==> config.mk <==
export PLATFORM = ihp-sg13g2
export DESIGN_NAME = m_sd_block_receiver
export DESIGN_NICKNAME = d
export VERILOG_FILES = /design/src/rtl/sd_pkg.sv /design/src/rtl/m_crc16_serial.sv /design/src/rtl/m_sd_block_receiver.sv
export SDC_FILE = /design/constraint.sdc
export NUM_CORES = 1
export LEC_CHECK = 0
export BUFFER_PORTS_ARGS = -buffer_cell sg13g2_buf_2
export CAP_MARGIN = 5
export CORE_ASPECT_RATIO = 1.4
export CORE_MARGIN = 20
export CORE_UTILIZATION = 59
export CTS_CLUSTER_SIZE = 7
export DETAILED_ROUTE_END_ITERATION = 12
export MAX_ROUTING_LAYER = Metal4
export PLACE_DENSITY = 0.81
export SLEW_MARGIN = 20
export SYNTH_ARGS = -nofsm -noshare
export SYNTH_HDL_FRONTEND = slang
export SYNTH_SLANG_ARGS = --single-unit
==> constraint.sdc <==
create_clock -name clk -period 2.5 [get_ports clk]
set_input_delay 0.125 -clock clk [delete_from_list [all_inputs] [get_ports clk]]
set_output_delay 0.125 -clock clk [all_outputs]
set_load 0.005 [all_outputs]
==> src/rtl/sd_pkg.sv <==
// Shared types and constants for the SD 4-bit data-block receiver.
package sd_pkg;

  typedef enum logic [2:0] {
    IDLE,
    WAIT_START,
    DATA,
    CRC,
    END_BIT,
    DONE
  } state_t;

  localparam logic [15:0] CRC16_POLY = 16'h1021;
  localparam logic [3:0]  START_BITS = 4'b0000;
  localparam logic [3:0]  END_BITS   = 4'b1111;

  // One serial CRC16 step: shift left, fold the polynomial in when the
  // outgoing MSB differs from the incoming bit.
  function automatic logic [15:0] crc16_step(input logic [15:0] crc, input logic bit_in);
    logic fb;
    fb = crc[15] ^ bit_in;
    return {crc[14:0], 1'b0} ^ (fb ? CRC16_POLY : 16'h0000);
  endfunction

endpackage

==> src/rtl/m_crc16_serial.sv <==
// Bit-serial CRC16 (poly 0x1021, init 0) for a single SD DAT line.
module m_crc16_serial
  import sd_pkg::*;
(
  input  logic        clk,
  input  logic        rst_n,
  input  logic        clr,
  input  logic        en,
  input  logic        bit_in,
  output logic [15:0] crc
);

  // NOTE: sequential state is assigned with <= so every register sees
  // pre-edge values, independent of block evaluation order.
  always_ff @(posedge clk or negedge rst_n) begin
    if (!rst_n)   crc <= '0;
    else if (clr) crc <= '0;
    else if (en)  crc <= crc16_step(crc, bit_in);
  end

endmodule

==> src/rtl/m_sd_block_receiver.sv <==
// Receives one SD 4-bit data block, packs bytes into 32-bit buffer writes
// and checks the per-line CRC16 and end bit.
module m_sd_block_receiver
  import sd_pkg::*;
#(
  parameter int ADDR_LEN        = 9,
  parameter int BLOCK_BYTES     = 512,
  parameter int TIMEOUT_STROBES = 65535
) (
  input  logic              clk,
  input  logic              rst_n,
  input  logic              sd_clk_en,
  input  logic [3:0]        dat_in,
  input  logic              start,
  input  logic [ADDR_LEN:0] base_addr,
  output logic              buf_we,
  output logic [ADDR_LEN:0] buf_write_addr,
  output logic [31:0]       buf_write_data,
  output logic              busy,
  output logic              done,
  output logic              crc_err,
  output logic              timeout_err
);

  localparam int NIBBLES = BLOCK_BYTES * 2;
  localparam int NW      = $clog2(NIBBLES);
  localparam int TW      = $clog2(TIMEOUT_STROBES + 1);

  localparam logic [NW-1:0]     LAST_NIBBLE = NW'(NIBBLES - 1);
  localparam logic [TW-1:0]     LAST_WAIT   = TW'(TIMEOUT_STROBES - 1);
  localparam logic [ADDR_LEN:0] WORD_STEP   = (ADDR_LEN + 1)'(4);

  state_t            state;
  logic [NW-1:0]     nib_cnt;
  logic [3:0]        bit_cnt;
  logic [TW-1:0]     to_cnt;
  logic [31:0]       word;
  logic [31:0]       word_next;
  logic [ADDR_LEN:0] word_addr;
  logic              crc_bad;
  logic [15:0]       crc_val [4];
  logic [3:0]        crc_bit;
  logic              accept;
  logic              data_en;

  assign accept  = (state == IDLE) && start;
  assign data_en = (state == DATA) && sd_clk_en;

  for (genvar l = 0; l < 4; l++) begin : g_crc
    m_crc16_serial u_crc (
      .clk    (clk),
      .rst_n  (rst_n),
      .clr    (accept),
      .en     (data_en),
      .bit_in (dat_in[l]),
      .crc    (crc_val[l])
    );
  end

  // First nibble of a byte lands in [7:4]; byte k of the word in [8k+7:8k].
  always_comb begin
    word_next = word;
    word_next[{nib_cnt[2:1], ~nib_cnt[0], 2'b00} +: 4] = dat_in;
  end

  // Received CRC arrives MSB first, so bit_cnt i selects crc bit 15-i.
  always_comb begin
    crc_bit = '0;
    for (int l = 0; l < 4; l++) crc_bit[l] = crc_val[l][~bit_cnt];
  end

  always_ff @(posedge clk or negedge rst_n) begin
    if (!rst_n) begin
      state          <= IDLE;
      nib_cnt        <= '0;
      bit_cnt        <= '0;
      to_cnt         <= '0;
      word           <= '0;
      word_addr      <= '0;
      crc_bad        <= 1'b0;
      buf_we         <= 1'b0;
      buf_write_addr <= '0;
      buf_write_data <= '0;
      busy           <= 1'b0;
      done           <= 1'b0;
      crc_err        <= 1'b0;
      timeout_err    <= 1'b0;
    end else begin
      // NOTE: strobes default low every cycle, so a single assignment
      // below yields exactly a one-clk pulse.
      buf_we <= 1'b0;
      done   <= 1'b0;
      case (state)
        IDLE: begin
          if (start) begin
            state       <= WAIT_START;
            busy        <= 1'b1;
            crc_err     <= 1'b0;
            timeout_err <= 1'b0;
            word_addr   <= base_addr;
            nib_cnt     <= '0;
            bit_cnt     <= '0;
            to_cnt      <= '0;
            crc_bad     <= 1'b0;
          end
        end
        WAIT_START: begin
          if (sd_clk_en) begin
            if (dat_in == START_BITS) begin
              state <= DATA;
            end else if (to_cnt == LAST_WAIT) begin
              timeout_err <= 1'b1;
              busy        <= 1'b0;
              state       <= IDLE;
            end else begin
              to_cnt <= to_cnt + 1'b1;
            end
          end
        end
        DATA: begin
          if (sd_clk_en) begin
            word    <= word_next;
            nib_cnt <= nib_cnt + 1'b1;
            if (nib_cnt[2:0] == 3'd7) begin
              buf_we         <= 1'b1;
              buf_write_data <= word_next;
              buf_write_addr <= word_addr;
              word_addr      <= word_addr + WORD_STEP;
            end
            if (nib_cnt == LAST_NIBBLE) state <= CRC;
          end
        end
        CRC: begin
          if (sd_clk_en) begin
            if (dat_in != crc_bit) crc_bad <= 1'b1;
            bit_cnt <= bit_cnt + 1'b1;
            if (bit_cnt == 4'd15) state <= END_BIT;
          end
        end
        END_BIT: begin
          if (sd_clk_en) begin
            crc_err <= crc_bad || (dat_in != END_BITS);
            done    <= 1'b1;
            state   <= DONE;
          end
        end
        DONE: begin
          busy  <= 1'b0;
          state <= IDLE;
        end
        default: state <= IDLE;
      endcase
    end
  end

endmodule

## Yosys cells after proc, flatten, opt, wreduce, memory -nomap -nowiden

Index checks and enable logic that the tools add are counted.

- Shifts and indexed selects: 2
- Magnitude comparators: 1
- Eq/ne operators: 24
- $mul: 0
- $add $sub $neg: 5
- Multiplexer cells: 66
- Div/mod/pow operators: 0
- Reduce and logical (&&, ||, !) cells: 22
- Bitwise operators: 10

Operator list:

| operator | count |
|---|---|
| 16-bit 2-to-1 mux | 12 |
| 16-bit XOR | 4 |
| 13-bit 2-to-1 mux | 4 |
| 10-bit 2-to-1 mux | 5 |
| 10-bit one-hot mux with 2 select lines | 2 |
| 32-bit bitwise mux | 1 |
| 16-bit one-hot mux with 2 select lines | 1 |
| 4-bit by 7-bit variable shift with 32-bit output, first input constant | 1 |
| 4-bit by 7-bit variable part select with 32-bit output | 1 |
| 3-bit 2-to-1 mux | 9 |
| 1-bit 2-to-1 mux | 20 |
| 2-bit inequality test, second input constant | 10 |
| 16-bit by 1-bit adder with 16-bit output, second input constant | 1 |
| 1-bit binary-select mux with 4-bit select | 4 |
| 16-bit == test, second input constant | 1 |
| 3-bit one-hot mux with 5 select lines | 1 |
| 5-bit AND reduction | 3 |
| 3-bit AND reduction | 4 |
| 10-bit by 1-bit adder with 10-bit output, second input constant | 1 |
| 10-bit by 3-bit adder with 10-bit output, second input constant | 1 |
| 10-bit == test, second input constant | 1 |
| 2-bit nonzero test | 5 |
| 3-bit == test, second input constant | 3 |
| 4-bit 2-to-1 mux | 2 |
| other kinds (24) | 33 |

- Output and inout bits: 47
- Logic and storage cells: 148
- Bits in writable memories: 0
- Bits of input ports: 18
- Bits in latches: 0
- Bits in registers: 187
- ROM bits: 0
- Memories: 0

## Longest topological paths before layout

Gate-level depths: netlist (run 1).

- Depth after elaboration: 7
- Depth in mapped cells: 9

## Modules after synthesis

A second synthesis (run 1) with hierarchy kept.

- Cells, all modules: 829
- Area total of the unflattened synthesis: 16302.2 sq um

By module, submodules not included:

| module | area each (sq um) | seq. area each (sq um) | times used | cells each |
|---|---|---|---|---|
| m_sd_block_receiver | 11098.5 | 5829.7 | 1 | 537 |
| m_crc16_serial | 1300.9 | 783.8 | 4 | 73 |

## Worst setup path after synthesis (run 1)

OpenSTA, ideal clock, no wires.

- Path type: register to register
- Start point: register bit_cnt[2]
- End point: register crc_bad
- Clock period less this slack: 1218 ps
- Path slack: 1282 ps
- Path buffers: 2
- Data arrival time: 1090 ps
- Required time: 2372 ps
- Stages on the path, launching flop included: 9
- Cell sequence: dfrbpq_1 buf_4 buf_8 mux2_1 mux4_1 mux2_1 xor2_1 nor3_1 a22oi_1

- Cells in the longest elaborated chain, start to end: 6
- Elaborated cells between the ends (all ways): 12
- Classes of those cells: eq/ne: 2; mux: 8; bitwise: 1; reduce/logical: 1

Ends and longest elaborated chain:

| element | line | RTL |
|---|---|---|
| start: declaration | m_sd_block_receiver.sv:35 | `logic [3:0] bit_cnt;` |
| start signal: assignment | m_sd_block_receiver.sv:136 | `bit_cnt <= bit_cnt + 1'b1;` |
| 4-bit NOT * | m_sd_block_receiver.sv:69 | `for (int l = 0; l < 4; l++) crc_bit[l] = crc_val[l][~bit_cnt];` |
| 1-bit binary-select mux with 4-bit select | m_sd_block_receiver.sv:69 |  |
| 1-bit 2-to-1 mux (implied by the code) | m_sd_block_receiver.sv:69 |  |
| 4-bit inequality test * | m_sd_block_receiver.sv:135 | `if (dat_in != crc_bit) crc_bad <= 1'b1;` |
| 2-bit inequality test (no source line) * | - |  |
| 4-bit AND reduction (no source line) * | - |  |
| end signal: assignment | m_sd_block_receiver.sv:80 | `crc_bad <= 1'b0;` |
| end signal: assignment | m_sd_block_receiver.sv:104 | `crc_bad <= 1'b0;` |
| end signal: assignment | m_sd_block_receiver.sv:135 |  |
| end: declaration | m_sd_block_receiver.sv:40 | `logic crc_bad;` |

Every way passes the cells marked *; elsewhere a longest branch is shown, timed or not. The select of a mux whose other input is x is not followed.
A chain may end at the register's enable or synchronous reset.

## Worst setup path after layout (run 1)

- Start point: register state[0]
- End point: register g_crc[2].u_crc.crc[4]

- Cells in the longest elaborated chain, start to end: 3
- Elaborated cells between the ends (all ways): 6
- Classes of those cells: eq/ne: 1; mux: 1; reduce/logical: 4

Ends and longest elaborated chain:

| element | line | RTL |
|---|---|---|
| start: declaration | m_sd_block_receiver.sv:33 | `state_t state;` |
| start signal: assignment | m_sd_block_receiver.sv:74 | `state <= IDLE;` |
| start signal: assignment | m_sd_block_receiver.sv:96 | `state <= WAIT_START;` |
| start signal: assignment | m_sd_block_receiver.sv:110 | `state <= DATA;` |
| 3-bit by 2-bit == test with 1-bit output / 3-bit logical NOT (equally long branches) | m_sd_block_receiver.sv:47, m_sd_block_receiver.sv:46 |  |
| 1-bit logical AND, on equally long branches | m_sd_block_receiver.sv:47, m_sd_block_receiver.sv:46 |  |
| 2-bit nonzero test (no source line) / 16-bit 2-to-1 mux (equally long branches) | - |  |
| end signal: assignment | m_crc16_serial.sv:18 | `else if (en) crc <= crc16_step(crc, bit_in);` |
| end: declaration | m_crc16_serial.sv:10 | `output logic [15:0] crc` |

Parallel ways exist; a longest one is shown, timed or not.

==> results_dict.tcl, run 1 <==
set metrics [dict create \
    synth-seq-cells 183 \
    ys.flop_type "dfrbpq_1" \
    max_cap_violations 0 \
    taps 0 \
    startpoint_type "flip-flop" \
    synth_nets 837 \
    critPathArrivalTime_ns 1.92 \
    vias_per_cell 6.56 \
    die_h_um 235 \
    dp_hpwl_um 18800 \
    dr.first_iter.drc_count 456 \
    synth_cell_type_count 36 \
    period_minus_slack_ns 1.69 \
    gp_congestion 0.579 \
    outcome "finished, violations left" \
    portBuffers 64 \
    yosysSeqAreaShare_pct 56.1 \
    drtPass1Iterations 4 \
    drv_slew 0 \
    htree_num_levels 5 \
    postCtsSetupBuffers 0 \
    synth_top_area_share_pct 56.1 \
    violations "fanout limit" \
    insertion_delay_ns 0.38 \
    netlist_top_cells_count "183 x dfrbpq_1, 120 x o21ai_1, 90 x mux2_1, 78 x nand3_1, 75 x inv_1" \
    syn_inst 819 \
    grt_util_all_layers_pct 11.8 \
    grt_max_degree 17 \
    required_ns 2.73 \
    cts_root_buf "buf_8" \
    wl_per_cell_um 27.0 \
    core_um2 26200 \
    worstSetupPathType "reg2reg" \
    cts_tree "done" \
    grt_pass1_wl_um 42000 \
    setup_tns_ns 0 \
    max_slew.worst_pin.slew_ns 0.415 \
    vias 6458 \
    end_kind "flip-flop" \
    drc 0 \
    io_pins 65 \
    finalPower_mw 8.30 \
    slew-limit-headroom_pct 83.5 \
    worst_slack_ns 0.812 \
    drv_fanout 1 \
    grt_remaining_overflow 0 \
    wl_um 26600 \
    hp-class "in2reg" \
    die-area_um2 42100 \
    r2r_slack_ns 0.81 \
    hold_buffers 8 \
    grt_pass1_vias 6251 \
    fmax_mhz 593 \
    period_share_pct 67.5 \
    cts_resized 0 \
    ant_nets 0 \
    avgSynthCellArea_um2 19.5 \
    p_leak_nw 628 \
    netlist_area_um2 16000 \
    yosysMostFrequentCell "dfrbpq_1" \
    clockBufferDepth 3 \
    ys_top_cells_by_area "dfrbpq_1 56%, mux2_1 10%, o21ai_1 6.8%" \
    path_clk_slew_ns 0.03 \
    area_delta_synth_final_pct 14.4 \
    power_density_nw_per_um2 453 \
    rsz0062_at_grt "false" \
    layout.nets 996 \
    diodes 0 \
    initial_core_util_pct 61.0 \
    fill_cells 1109 \
    antenna_found_initial 0 \
    pre_cts_ws_ns 0.850 \
    hold_viol_final 0 \
    cts.sinks 183 \
    ys_warn_count 1 \
    setup_viol 0 \
    die_w_um 179 \
    peakVddDrop_mv 10.9 \
    skew_ns 0.0178 \
    cts_buffers 49 \
    synth.largest_area_cell "dfrbpq_1" \
    crit_fanout 8 \
    num_rows 50 \
    drive_gt1_share_pct 13.4 \
]
==> report_power, final <==
part	internal, mW	switching, mW	total, mW
clock	1.91	0.907	2.82
combinational	0.383	0.641	1.02
sequential	4.32	0.142	4.46
==> logic make-up after synthesis <==
| group | Yosys count | share of synthesized area [%] |
|---|---|---|
| simple gates | 210 | 12.4 |
| flops | 183 | 56.1 |
| compound gates | 168 | 10.0 |
| buf+inv | 139 | 6.82 |
| mux | 103 | 13.3 |
| xor+xnor | 16 | 1.45 |
==> cell usage in the layout (no fill, tap or decap), types with 9 or more instances in the layout <==
cell type,synthesis,routed
nand3_1,78,78
o21ai_1,120,120
dfrbpq_1,183,183
buf_16,0,16
xor2_1,11,11
a21oi_1,26,26
inv_1,75,84
mux2_1,90,90
buf_1,31,97
nand4_1,10,10
mux4_1,13,13
nand2_1,29,29
buf_2,18,65
nand2b_1,11,11
buf_8,10,33
nor2_1,29,29
and2_1,9,9
a22oi_1,9,9
==> worst paths after layout <==
path / startpoint / endpoint / cells past startpoint
setup / recovery: state[0] / g_crc[2].u_crc.crc[4] / 10
hold / removal: base_addr[7] / word_addr[7] / 3
setup reg to reg: state[0] / g_crc[2].u_crc.crc[4] / 10
hold reg to reg: to_cnt[13] / to_cnt[13] / 1
max in group asynchronous: rst_n / g_crc[0].u_crc.crc[12] / 4
min in group asynchronous: rst_n / g_crc[2].u_crc.crc[6] / 1
==> worst max-delay path, cell delays in order (launching register included) <==
cell	delay, ns
dfrbpq_1	0.18
inv_2	0.07
nand4_1	0.06
buf_1	0.16
buf_1	0.21
buf_1	0.20
buf_1	0.16
buf_1	0.16
buf_1	0.18
nand3_1	0.11
o21ai_1	0.05
==> sequential cells by signal (all words and copies together), names as in the netlist, 3 cells and up <==
name / count
to_cnt: 16
word_addr: 10
buf_write_data: 32
word: 28
bit_cnt: 4
nib_cnt: 10
state: 3
buf_write_addr: 10
g_crc.u_crc.crc: 64
==> layer usage <==
layer   track usage, %  part of all wire, %  routed length (um)  vias to the layer above
Metal1               -                    -                   -                     3336
Metal2            23.7                   57               15200                     2954
Metal3            11.6                   40               10600                      168
Metal4          0.0954                  3.0                 802                        0
Metal5               -                    0                   0                        -
==> stage by stage <==
step | utilization, % | cell area (um2) | hold WS [ns] | cells
6_report | 69.8 | 18300 | 0.0160 | 985
5_1_grt | 69.8 | 18300 | 0.00253 | 985
4_1_cts | 69.8 | 18300 | 0.00144 | 985
3_5_place_dp | 63.4 | 16600 | 0.289 | 919
3_3_place_gp | 63.4 | 16600 | 0.280 | 919
2_1_floorplan | - | 16000 | 0.222 | 819
==> cell type report <==
type                    instances  area, um2  share of cell area, %
clock inverters                 9       49.0                  0.268
flip-flops and latches        183       8960                   49.0
repair buffers                170       1420                   7.78
inverters                      77        423                   2.31
clock buffers                  49       1500                   8.22
multi-input cells             497       5940                   32.4
Power figures use the tool's default switching activity.
==> run 2: changes to the inputs <==
- CORE_UTILIZATION: 59 -> 54
- PLACE_DENSITY: 0.81 -> 0.78
- clock period: 2.5 -> 1.5 ns (I/O delays scaled with it)
==> results_dict.tcl, run 2 (synthesis gave the netlist of run 1 again) <==
set metrics [dict create \
    dr_wl_metal3_um 10800 \
    num_rows 53 \
    period_share_pct 93.8 \
    die_w_um 185 \
    cp_slowest_stage_delay_ns 0.22 \
    grt_max_degree 17 \
    wl_per_cell_um 27.2 \
    crit_fanout 6 \
    max_slew.worst_pin.slew_ns 0.345 \
    drv_slew 0 \
    top_regs "g_crc.u_crc.crc x64, buf_write_data x32, word x28" \
    peakVddDrop_mv 9.10 \
    cts_tree "done" \
    worstPathBufferInverterCount 1 \
    drv_fanout 1 \
    gp_congestion 0.563 \
    skew_ns 0.00538 \
    metal4_length_um 832 \
    layout.nets 1028 \
    layout_common_cells "183 x dfrbpq_1, 120 x o21ai_1, 102 x buf_1" \
    utilization_pct 64.3 \
    finalPower_mw 14.0 \
    metal2Wirelength_um 16000 \
    vias_per_cell 6.46 \
    path_clk_slew_ns 0.03 \
    grt_pass1_wl_um 44300 \
    worstPathCellList "nand4_1, nor4_2, a21oi_1, a221oi_1, buf_2, o21ai_1, a21o_1" \
    grt_util_all_layers_pct 11.7 \
    rsz0062_at_grt "false" \
    dr.first_iter.drc_count 402 \
    hold_viol_final 0 \
    critPathArrivalTime_ns 1.66 \
    die-area_um2 45200 \
    drtPass1Iterations 7 \
    setup_tns_ns 0 \
    insertion_delay_ns 0.37 \
    initial_core_util_pct 55.1 \
    required_ns 1.76 \
    wl_um 27700 \
    dp_cells 947 \
    cts.sinks 183 \
    htree_num_levels 5 \
    worstSetupPathType "reg2reg" \
    end_kind "flip-flop" \
    grt_pass1_vias 6571 \
    outcome "finished, violations left" \
    largest_reg_flops 64 \
    drc 0 \
    area_delta_synth_final_pct 16.8 \
    layout_commonest_cell "dfrbpq_1" \
    ant_nets 0 \
    p_leak_nw 787 \
    vias 6568 \
    cp_slowest_cell "dfrbpq_1" \
    period_minus_slack_ns 1.41 \
    portBuffers 64 \
    dp_hpwl_um 20100 \
    fmax_mhz 711 \
    path_delay_family "compound AO/OA/AOI/OAI gates" \
    antenna_found_initial 0 \
    finalNonFillerCells 1017 \
    cts_buffers 49 \
    taps 0 \
    diodes 0 \
    die_h_um 244 \
    clockBufferDepth 3 \
    slew-limit-headroom_pct 86.2 \
    power_density_nw_per_um2 750 \
    io_pins 65 \
    setup_viol 0 \
    cts_root_buf "buf_8" \
    fill_cells 1319 \
    max_cap_violations 0 \
    violations "fanout limit" \
    drive_gt1_share_pct 15.3 \
    grt_remaining_overflow 0 \
    startpoint_type "flip-flop" \
    largest_register "g_crc.u_crc.crc" \
    hp-class "in2reg" \
    holdWs_ns 0.0157 \
    core_um2 29000 \
]
## run 2: where the power goes
group	switching, mW	internal [mW]
registers	0.217	7.19
clock network	1.55	3.18
logic	1.12	0.753
## run 2: what timing repair did
action,in CTS,in global routing
hold buffers,11,0
setup endpoints to repair,0,22
setup buffers,0,1
resized for setup,0,4
hold endpoints to repair,11,0
## run 2: per-stage QoR
stage / worst slack [ns] / cell area [um2]
floorplan: 0.282 / 16000
global placement: 0.135 / 16900
global route: 0.000663 / 18700
finish: 0.0929 / 18700
detailed placement: 0.0690 / 16900
CTS: 0.0494 / 18700
## run 2: worst min-delay path, delay by kind of cell
kind | cells | cell delay (ns)
AO/OA/AOI/OAI | 2 | 0.16
buffers and inverters | 2 | 0.12
## run 2: final timing paths
| check | endpoint | slack, ns | startpoint | depth (start not counted) |
|---|---|---|---|---|
| setup / recovery | state[1] | 0.09 | to_cnt[8] | 7 |
| setup reg to reg | state[1] | 0.09 | to_cnt[8] | 7 |
| max in group asynchronous | g_crc[2].u_crc.crc[10] | 0.58 | rst_n | 4 |
| hold reg to reg | word_addr[5] | 0.30 | word_addr[5] | 2 |
| hold / removal | crc_err | 0.02 | start | 4 |
| min in group asynchronous | g_crc[0].u_crc.crc[10] | 0.36 | rst_n | 2 |
## run 2: routing by layer
layer | GRT usage, % | share of wire [%]
Metal5 | - | 0
Metal4 | 0.0897 | 3.0
Metal2 | 23.6 | 58
Metal3 | 11.4 | 39
## run 2: final cells by class
type	count	area, um2	area share, %
inverter	77	423	2.26
clock buffer	49	1500	8.05
multi-input combinational	497	5940	31.8
timing repair buffer	202	1800	9.62
sequential	183	8960	48.0
clock inverter	9	49.0	0.262
==> run 3: changes to the inputs <==
- CORE_MARGIN: 20 -> 18
==> results_dict.tcl, run 3 (synthesis gave the netlist of run 1 again) <==
set metrics [dict create \
    grt_max_degree 17 \
    grt_util_all_layers_pct 11.9 \
    worstSetupPathType "reg2reg" \
    cts.sinks 183 \
    p_leak_nw 783 \
    gp_congestion 0.596 \
    cts_root_buf "buf_8" \
    max_cap_violations 0 \
    period_share_pct 93.7 \
    critPathArrivalTime_ns 1.67 \
    finalNonFillerCells 1017 \
    io_pins 65 \
    path_clk_slew_ns 0.03 \
    top_regs "g_crc.u_crc.crc x64, buf_write_data x32, word x28" \
    die-area_um2 43500 \
    switching_share_pct 20.3 \
    dr.first_iter.drc_count 444 \
    hp-class "in2reg" \
    cell_internal_pwr_mw 11.1 \
    power_frac_comb_pct 12.9 \
    vias 6546 \
    layout_commonest_cell "dfrbpq_1" \
    skew_ns 0.0352 \
    stdcell_area_um2 18800 \
    holdWs_ns 0.102 \
    wl_per_cell_um 27.0 \
    p_clk_share_pct 33.9 \
    peakVddDrop_mv 13.6 \
    power_density_nw_per_um2 742 \
    hold_viol_final 0 \
    drv_fanout 1 \
    drive_gt1_share_pct 17.2 \
    vias_per_cell 6.44 \
    crit_fanout 7 \
    portBuffers 64 \
    seqPwrFrac_pct 53.3 \
    drtPass1Iterations 4 \
    largest_register "g_crc.u_crc.crc" \
    drv_slew 0 \
    period_minus_slack_ns 1.41 \
    dp_hpwl_um 19600 \
    grt_pass1_vias 6643 \
    diodes 0 \
    grt_remaining_overflow 0 \
    initial_core_util_pct 55.1 \
    end_kind "flip-flop" \
    insertion_delay_ns 0.39 \
    cts_buffers 49 \
    dp_cells 945 \
    slew-limit-headroom_pct 86.9 \
    area_delta_synth_final_pct 17.3 \
    num_rows 53 \
    max_slew.worst_pin.slew_ns 0.328 \
    die_w_um 181 \
    grt_pass1_wl_um 44400 \
    startpoint_type "flip-flop" \
    wl_um 27500 \
    cts_tree "done" \
    taps 0 \
    largest_reg_flops 64 \
    rsz0062_at_grt "false" \
    power_switching_mw 2.82 \
    htree_num_levels 5 \
    setup_tns_ns 0 \
    core_um2 29000 \
    layout.nets 1028 \
    fill_cells 1323 \
    antenna_found_initial 0 \
    drc 0 \
    required_ns 1.76 \
    finalPower_mw 13.9 \
    layout_common_cells "182 x dfrbpq_1, 120 x o21ai_1, 96 x buf_2" \
    die_h_um 240 \
    clockBufferDepth 3 \
    setup_viol 0 \
    dpl-instance-area_um2 16900 \
    ant_nets 0 \
    fmax_mhz 712 \
    violations "fanout limit" \
    outcome "finished, violations left" \
]
## run 3: power by group through the flow
stage	logic, mW	clock network, mW	registers, mW
global placement	1.67	0	7.45
detailed placement	1.70	0	7.47
CTS	1.74	4.75	7.41
finish	1.79	4.72	7.41
global route	1.98	4.97	7.45
floorplan	1.37	0	7.38
## run 3: worst max-delay path: stages (launching register included)
cell and delay, ns:
dfrbpq_1 0.23, buf_4 0.16, buf_1 0.14, mux2_1 0.20, a221oi_1 0.25, o21ai_1 0.09, a221oi_1 0.17, a22oi_1 0.08
## run 3: repair_timing
action | in CTS | in global routing
setup buffers | 0 | 1
endpoints found under the setup margin | 0 | 93
hold buffers | 12 | 1
hold endpoints to repair | 13 | 1
gates resized for setup | 0 | 23
## run 3: path summary, 6_finish.rpt
kind | start | to | slack [ns] | cells after the start
setup / recovery | bit_cnt[2] | crc_bad | 0.09 | 7
hold / removal | dat_in[0] | word[0] | 0.10 | 3
setup reg to reg | bit_cnt[2] | crc_bad | 0.09 | 7
hold reg to reg | g_crc[0].u_crc.crc[6] | g_crc[0].u_crc.crc[7] | 0.29 | 2
max in group asynchronous | rst_n | buf_write_data[31] | 0.63 | 5
min in group asynchronous | rst_n | word_addr[1] | 0.34 | 2
## run 3: area by class of cell
cell class	count	area (um2)	share of cell area, %
sequential	183	8970	47.8
inverter	77	423	2.25
multi-input combinational	497	5940	31.7
timing repair buffer	202	1880	10.0
clock inverter	9	49.0	0.261
clock buffer	49	1500	8.02
## run 3: stage by stage
stage | setup slack [ns] | util, %
finish | 0.0946 | 64.6
global placement | 0.108 | 58.3
detailed placement | 0.0745 | 58.3
global route | 0.00708 | 64.6
CTS | 0.0527 | 64.3
floorplan | 0.282 | -
## run 3: metal layers
metal / vias to the layer above / GRT usage (%) / wire length, um
Metal5: - / - / 0
Metal4: 0 / 0.298 / 1030
Metal3: 167 / 11.1 / 10300
Metal2: 2985 / 24.5 / 16100
Metal1: 3394 / - / -
